### config.mk
export PLATFORM = asap7
export DESIGN_NAME = video_fpga_top
export DESIGN_NICKNAME = d
export VERILOG_FILES = /design/src/rtl/video_fpga_top.sv
export SDC_FILE = /design/constraint.sdc
export NUM_CORES = 1
export LEC_CHECK = 0
export BUFFER_PORTS_ARGS = -buffer_cell BUFx3_ASAP7_75t_R
export CAP_MARGIN = 20
export CELL_PAD_IN_SITES_DETAIL_PLACEMENT = 0
export CELL_PAD_IN_SITES_GLOBAL_PLACEMENT = 1
export CORE_ASPECT_RATIO = 1.75
export CORE_MARGIN = 1
export CORE_UTILIZATION = 30
export CORNER = WC
export CTS_CLUSTER_DIAMETER = 40
export DETAILED_ROUTE_END_ITERATION = 12
export GPL_TIMING_DRIVEN = 0
export PLACE_DENSITY = 0.59
export REMOVE_ABC_BUFFERS = 1
export SLEW_MARGIN = 20
export SYNTH_ARGS = -nofsm -noshare
export SYNTH_HDL_FRONTEND = slang
export SYNTH_SLANG_ARGS = --single-unit
export TNS_END_PERCENT = 50
### constraint.sdc
# times in ps, capacitances in fF
create_clock -name fpga_CLK -period 470 [get_ports fpga_CLK]
set_input_delay 47 -clock fpga_CLK [delete_from_list [all_inputs] [get_ports fpga_CLK]]
set_output_delay 47 -clock fpga_CLK [all_outputs]
set_load 0.5 [all_outputs]
### src/rtl/video_fpga_top.sv
// Raster timing + grid test pattern (COLOR_BARS_EN selects colour bars), status LEDs, aux-clock select.
// Latency: VGA outputs registered 1 clk after (h,v); free-running, no backpressure.
module video_fpga_top #(
    parameter int HDISP     = 800,
    parameter int VDISP     = 480,
    parameter int HFP       = 40,
    parameter int HPULSE    = 48,
    parameter int HBP       = 40,
    parameter int VFP       = 13,
    parameter int VPULSE    = 3,
    parameter int VBP       = 29,
    parameter int BLINK_DIV = 25000000
) (
    input  logic       fpga_CLK,
    input  logic       fpga_RST,
    input  logic       fpga_SW0,
    input  logic       fpga_SW1,
    output logic       fpga_LEDR0,
    output logic       fpga_LEDR1,
    output logic       fpga_LEDR2,
    output logic       fpga_LEDR3,
    output logic       fpga_SEL_CLK_AUX,
    output logic       VGA_CLK,
    output logic       VGA_HS,
    output logic       VGA_VS,
    output logic       VGA_BLANK,
    output logic       VGA_SYNC,
    output logic [7:0] VGA_R,
    output logic [7:0] VGA_G,
    output logic [7:0] VGA_B
);

    localparam int HTOT = HDISP + HFP + HPULSE + HBP;
    localparam int VTOT = VDISP + VFP + VPULSE + VBP;
    localparam int HW   = $clog2(HTOT);
    localparam int VW   = $clog2(VTOT);
    localparam int DW   = (BLINK_DIV > 1) ? $clog2(BLINK_DIV) : 1;

    localparam logic [HW-1:0] H_LAST   = HW'(HTOT - 1);
    localparam logic [HW-1:0] H_VIS    = HW'(HDISP);
    localparam logic [HW-1:0] H_SYNC_S = HW'(HDISP + HFP);
    localparam logic [HW-1:0] H_SYNC_E = HW'(HDISP + HFP + HPULSE);
    localparam logic [VW-1:0] V_LAST   = VW'(VTOT - 1);
    localparam logic [VW-1:0] V_VIS    = VW'(VDISP);
    localparam logic [VW-1:0] V_SYNC_S = VW'(VDISP + VFP);
    localparam logic [VW-1:0] V_SYNC_E = VW'(VDISP + VFP + VPULSE);
    localparam logic [DW-1:0] DIV_LAST = DW'(BLINK_DIV - 1);

    logic [HW-1:0] h_q, h_d;
    logic [VW-1:0] v_q, v_d;
    logic [DW-1:0] div_q, div_d;
    logic          hs_q, hs_d, vs_q, vs_d, blank_q, blank_d;
    logic [23:0]   rgb_q, rgb_d;
    logic          led0_q, led0_d, led2_q, led2_d, led3_q, led3_d;
    logic [1:0]    sw0_q, sw0_d, sw1_q, sw1_d;
    logic          visible;
`ifdef COLOR_BARS_EN
    logic [HW+2:0] h8;
    logic [2:0]    bar;
`endif

    always_comb begin
        h_d    = h_q + HW'(1);
        v_d    = v_q;
        led3_d = led3_q;
        if (h_q == H_LAST) begin
            h_d = '0;
            if (v_q == V_LAST) begin
                v_d    = '0;
                led3_d = ~led3_q;
            end else begin
                v_d = v_q + VW'(1);
            end
        end

        visible = (h_q < H_VIS) && (v_q < V_VIS);
        hs_d    = !((h_q >= H_SYNC_S) && (h_q < H_SYNC_E));
        vs_d    = !((v_q >= V_SYNC_S) && (v_q < V_SYNC_E));
        blank_d = visible;
        rgb_d   = '0;
`ifdef COLOR_BARS_EN
        // bar index = floor(h*8/HDISP), found by threshold compare instead of a divider
        h8  = {h_q, 3'b000};
        bar = '0;
        for (int k = 1; k < 8; k++) begin
            if (h8 >= (HW+3)'(k * HDISP)) bar = 3'(k);
        end
        if (visible) rgb_d = {{8{bar[2]}}, {8{bar[1]}}, {8{bar[0]}}};
`else
        if (visible && ((h_q[3:0] == 4'd0) || (v_q[3:0] == 4'd0))) rgb_d = '1;
`endif

        div_d  = div_q + DW'(1);
        led0_d = led0_q;
        if (div_q == DIV_LAST) begin
            div_d  = '0;
            led0_d = ~led0_q;
        end
        led2_d = 1'b1;
        sw0_d  = {sw0_q[0], fpga_SW0};
        sw1_d  = {sw1_q[0], fpga_SW1};
    end

    always_ff @(posedge fpga_CLK or posedge fpga_RST) begin
        if (fpga_RST) begin
            h_q     <= '0;
            v_q     <= '0;
            div_q   <= '0;
            hs_q    <= 1'b1;
            vs_q    <= 1'b1;
            blank_q <= 1'b0;
            rgb_q   <= '0;
            led0_q  <= 1'b0;
            led2_q  <= 1'b0;
            led3_q  <= 1'b0;
            sw0_q   <= '0;
            sw1_q   <= '0;
        end else begin
            h_q     <= h_d;
            v_q     <= v_d;
            div_q   <= div_d;
            hs_q    <= hs_d;
            vs_q    <= vs_d;
            blank_q <= blank_d;
            rgb_q   <= rgb_d;
            led0_q  <= led0_d;
            led2_q  <= led2_d;
            led3_q  <= led3_d;
            sw0_q   <= sw0_d;
            sw1_q   <= sw1_d;
        end
    end

    assign fpga_LEDR0       = led0_q;
    assign fpga_LEDR1       = sw0_q[1];
    assign fpga_LEDR2       = led2_q;
    assign fpga_LEDR3       = led3_q;
    assign fpga_SEL_CLK_AUX = sw1_q[1];
    assign VGA_CLK          = ~fpga_CLK;
    assign VGA_HS           = hs_q;
    assign VGA_VS           = vs_q;
    assign VGA_BLANK        = blank_q;
    assign VGA_SYNC         = 1'b0;
    assign VGA_R            = rgb_q[23:16];
    assign VGA_G            = rgb_q[15:8];
    assign VGA_B            = rgb_q[7:0];

endmodule

==> metrics, run 1 <==
vias after detailed routing=2688; period utilization=98.1%; sequential area share after synthesis=50.0%; Core Rows=58; worst skew pair latency=89 ps; CTS tree=built; WL M2=256 um; # DRC=0; Period minus WS final=461 ps; Max Slew Vio Count=0; synth-to-layout area growth=25.4%; # IOs=38; DP HPWL=571 um; Mapped Avg Cell Area=0.152 um2; crit path launch type=flop; Clock Tree Buf Depth=2; H-Tree Depth=3; Slew headroom=25.6%; Port Buffers=36; final hold violations=0; largest net degree at the start of global routing=25; Vias/cell=5.41; crit-path max FO=11; Die Footprint=195 um2; vias in the first global route=2680; initial detailed-routing violation count=78; share of cells above drive strength 1=37.3%; pwr/cell area=3310 mW/mm2; Post-Syn Area=42.5 um2; Nets=380; worst vdd ir=1.13 mV; Synth top cells by count=56 x DFFASRHQNx1, 33 x BUFx2, 32 x INVx1; post-synth top area share=50.0%; GR Util M3=11.8%; LEAKAGE=594 nW; grt total ovfl=0; CTS root buf=BUFx4; WL final=776 um; M4 track utilization from global routing=1.99%; M2 Resource Use GR=9.04%; clock skew=6.01 ps; first-pass GRT wire length=1290 um; status=complete, no violations; gpl congestion=0.543; first-pass iteration count of the detailed router=2; Synth Flop Type=DFFASRHQNx1; CP Capture Type=flop; #FFs+latches synth=56; final core occ=37.9%; Crit path required time=532 ps; Die W=11.0 um; Setup CP Type=flop to flop; RSZ-0062 raised after global routing=true; CTS Buf Count=9; highest clock rate=2.17 GHz; die height=17.7 um; Synthesis Warnings=1; worst hold slack=19.7 ps; final setup fails=0; Synth area leaders=DFFASRHQNx1 50%, XOR2x2 6.0%, BUFx2 5.7%; Netlist cell types=33; worst hold path type=primary input to async pin; most frequent cell after synthesis=DFFASRHQNx1; post-route ant nets=0; Core Region=140 um2; WP data arrival=523 ps; M3 WL=446 um; GR Util All Layers=5.16%; leading area contributor after synthesis=DFFASRHQNx1; Antenna Cells=0; maxcap violations=0; Cells after Synth=279; Routed WL per cell=1.56 um; Most Used Layer, Global Route=M3; M4 wire length=49 um; Async SR Flop Fraction=100%; clock-pin slew on the worst setup and hold paths=34 ps; Initial Util=30.3%; Worst Max-Slew Pin Slew=238 ps
## layout make-up
type                    instances  area, um2
fillers                       740       87.1
well taps                     116       3.38
repair buffers                 64       5.63
tie cells                      58       2.54
clock inverters                 6      0.408
multi-input cells             154       17.1
inverters                      31       1.39
clock buffers                  12       1.56
flip-flops and latches         56       21.2
## cells in the final DEF, fill, tap and decap left out, drive strengths merged, types with 9 or more instances in the layout
cell and instances:
BUF 76, AND3 12, INV 37, OAI21 14, OR4 18, XOR2 16
AND2 9, OR2 9, OR3 26, DFFASRHQN 56, OR5 9, TIEHI 57
## registers in the layout, summed over array words and instances (netlist names)
register	flops
VGA_BLANK	1
VGA_HS	1
VGA_VS	1
div_q	25
fpga_LEDR0	1
fpga_LEDR2	1
fpga_LEDR3	1
h_q	10
rgb_q	1
sw0_q	2
sw1_q	2
v_q	10
## per-stage QoR
stage                     worst slack (ps)  TNS, ps  instance area, um2  instances  total power, mW
after floorplan                      -30.7    -97.6                42.2        300           0.0766
after global placement               -62.4     -572                48.8        452           0.0811
after detailed placement             -61.3     -486                49.3        454           0.0822
after CTS                             2.78        0                52.6        488            0.178
after global routing                 -2.43    -2.65                53.3        497            0.182
final                                 9.14        0                53.3        497            0.176
## critical path, cell delays in order (launching register included)
cell         delay (ps)
DFFASRHQNx1         111
OR3x1                70
OR5x1                92
OR4x2               104
XNOR2x2              55
## what timing repair did
action	CTS	global route
setup buffers	12	7
hold endpoints to repair	16	2
setup endpoints to repair	20	5
gates resized for setup	4	0
hold buffers	6	2
pin swaps	3	1
## layer usage
metal,vias up,share of wire (%)
M1,1059,-
M7,-,0
M3,93,57
M6,0,0
M5,0,3.0
M4,21,6.3
M2,1515,33
## power by group
group	internal, mW	total [mW]	switching (mW)
Combinational	0.00238	0.00821	0.00538
Sequential	0.0689	0.0692	0.000132
Clock	0.0527	0.0989	0.0462
Total	0.124	0.176	0.0517
## kinds of logic after synthesis
group           synth area share (%)
simple gates                    23.2
other cells                    0.206
xor+xnor                        8.34
compound gates                  8.61
flops                           50.0
buf+inv                         9.64
## final timing paths
| kind | start | endpoint | slack, ps | cells past startpoint |
|---|---|---|---|---|
| min | fpga_RST | sw0_q[0] | 20 | 4 |
| max reg2reg | div_q[18] | fpga_LEDR0 | 9 | 4 |
| min in group fpga_CLK | fpga_SW0 | sw0_q[0] | 30 | 4 |
| min reg2reg | sw0_q[0] | sw0_q[1] | 67 | 1 |
| max in group asynchronous | fpga_RST | VGA_VS | 307 | 6 |
| max | div_q[18] | fpga_LEDR0 | 9 | 4 |
(Power assumes the default switching activity.)
==> inputs of run 2 (changes only) <==
REMOVE_ABC_BUFFERS = default   (was 1)
==> metrics, run 2 (synthesized netlist as in run 1, its figures left out) <==
CP Capture Type=flop; max reg flops=25 (unchanged); Clock Tree Buf Depth=2 (unchanged); slowest library cell on the worst path=DFFASRHQNx1; worst skew pair latency=89 ps (about the same); # DRC=0 (unchanged); # IOs=38 (unchanged); H-Tree Depth=3 (unchanged); crit-path max FO=8 (-3); Nets=415 (+9.2%); DP HPWL=603 um (+5.7%); commonest non-fill, non-tap cell in the layout=BUFx2; CTS Buf Count=9 (unchanged); worst hold path type=primary input to flop; final core occ=39.7% (+1.7 points); Setup CP Type=flop to flop; Crit path required time=530 ps (-2 ps); RSZ-0062 raised after global routing=true; Cell Count, Final, Fillers Out=532 (+7.0%); Vias/cell=5.43 (+0.34%); pwr/cell area=2990 mW/mm2 (-9.6%); GR Util All Layers=5.44% (+0.28 points); Port Buffers=36 (unchanged); grt total ovfl=0 (unchanged); CP Cell Sequence=OR5x1, BUFx6f, OR5x1, BUFx6f, OR4x2, XOR2x2; Routed WL per cell=1.54 um (-1.2%); LEAKAGE=649 nW (+9.1%); Setup TNS=0 ps (unchanged); Slew headroom=33.1% (+7.4 points); final setup margin=3.42 ps (-5.72 ps); path depth of the worst reg2reg path=6 (+2); crit path launch type=flop; maxcap violations=0 (unchanged); top flop regs=div_q (25), h_q (10), v_q (10); Setup WS pre-CTS=-37.3 ps (+24.0 ps); post-route ant nets=0 (unchanged); largest net degree at the start of global routing=25 (unchanged); die height=17.7 um (unchanged); final hold violations=0 (unchanged); CTS tree=built; status=complete, no violations; highest clock rate=2.14 GHz (-1.2%); GR Util M3=13.1% (+1.3 points); CP max stage delay=98 ps (-13 ps); share of cells above drive strength 1=41.8% (+4.6 points); WL final=821 um (+5.8%); vias in the first global route=2797 (+4.4%); Biggest register=div_q; CTS root buf=BUFx4; Antenna Cells=0 (unchanged); Max Slew Vio Count=0 (unchanged); first-pass iteration count of the detailed router=3 (+1); Worst Max-Slew Pin Slew=214 ps (-23.8 ps); most frequent cells in the layout=62 x BUFx2, 57 x TIEHIx1, 56 x DFFASRHQNx1, 36 x BUFx3, 31 x INVx1; period utilization=99.3% (+1.2 points); final setup fails=0 (unchanged); M4 track utilization from global routing=1.74% (-0.25 points); hold path cells=3; Period minus WS final=467 ps (+5.72 ps); Die Footprint=195 um2 (unchanged); clock skew=5.81 ps (-0.195 ps); clock-pin slew on the worst setup and hold paths=29 ps (-5 ps); gpl congestion=0.539 (-0.77%); Fillers=760 (+2.7%); placed instance count=490 (+7.9%); vias after detailed routing=2887 (+7.4%); initial detailed-routing violation count=120 (+54%); WP data arrival=526 ps (+4 ps); Core Region=140 um2 (unchanged); Initial Util=30.3% (unchanged); synth-to-layout area growth=31.1%; worst vdd ir=1.09 mV (-2.9%); Core Rows=58 (unchanged); first-pass GRT wire length=1350 um (+3.9%); Most Used Layer, Global Route=M3; M2 Resource Use GR=9.12% (+0.080 points); Die W=11.0 um (unchanged)
==> run 2: what timing repair did <==
action,in CTS,in global routing
resized for setup,1,0
hold buffers,6,1
setup endpoints to repair,17,9
cloned,0,0
setup buffers,14,5
pin swaps,3,0
endpoints found under the hold margin,10,1
==> run 2: area by class of cell <==
cell class,count,area (um2),area share (%)
Tie cell,58,2.54,4.55
Sequential cell,56,21.2,38.1
Clock inverter,3,0.190,0.340
Inverter,31,1.39,2.49
Clock buffer,15,1.57,2.83
Buffer,35,2.70,4.84
Timing Repair Buffer,64,5.63,10.1
Multi-Input combinational cell,154,17.1,30.7
Tap cell,116,3.38,6.07
==> run 2: report_power, final <==
| part | total (mW) | leakage [nW] | internal [mW] | switching [mW] |
|---|---|---|---|---|
| combinational | 0.00857 | 503 | 0.00269 | 0.00537 |
| clock | 0.0889 | 28.2 | 0.0468 | 0.0420 |
| sequential | 0.0692 | 117 | 0.0690 | 0.000135 |
==> run 2: per-stage QoR <==
stage / instance area [um2] / power, mW / hold WS, ps
detailed placement: 52.2 / 0.0826 / 51.9
finish: 55.7 / 0.167 / 8.24
CTS: 55.3 / 0.168 / 2.84
global placement: 51.5 / 0.0813 / 51.7
floorplan: 44.9 / 0.0768 / 28.1
global route: 55.7 / 0.173 / 0.910
==> run 2: path summary, 6_finish.rpt <==
path / startpoint / to / slack, ps
max in group asynchronous: fpga_RST / div_q[6] / 325
min in group asynchronous: fpga_RST / v_q[8] / 17
worst min register to register: sw1_q[0] / sw1_q[1] / 68
worst max register to register: h_q[0] / v_q[8] / 3
worst min-delay path: fpga_SW1 / sw1_q[0] / 8
worst max-delay path: h_q[0] / v_q[8] / 3
==> run 2: critical path: cells and delay by family (launching register included) <==
kind | cells | cell delay, ps
xor gates and xnor gates | 1 | 51
buffers and inverters | 2 | 68
DFF | 1 | 98
and+or+nand+nor | 3 | 222
==> run 2: routing by layer <==
metal	routed length (um)	vias up
M1	-	1129
M2	254	1615
M3	496	103
M4	39	40
M5	31	0
M6	0	0
M7	0	-
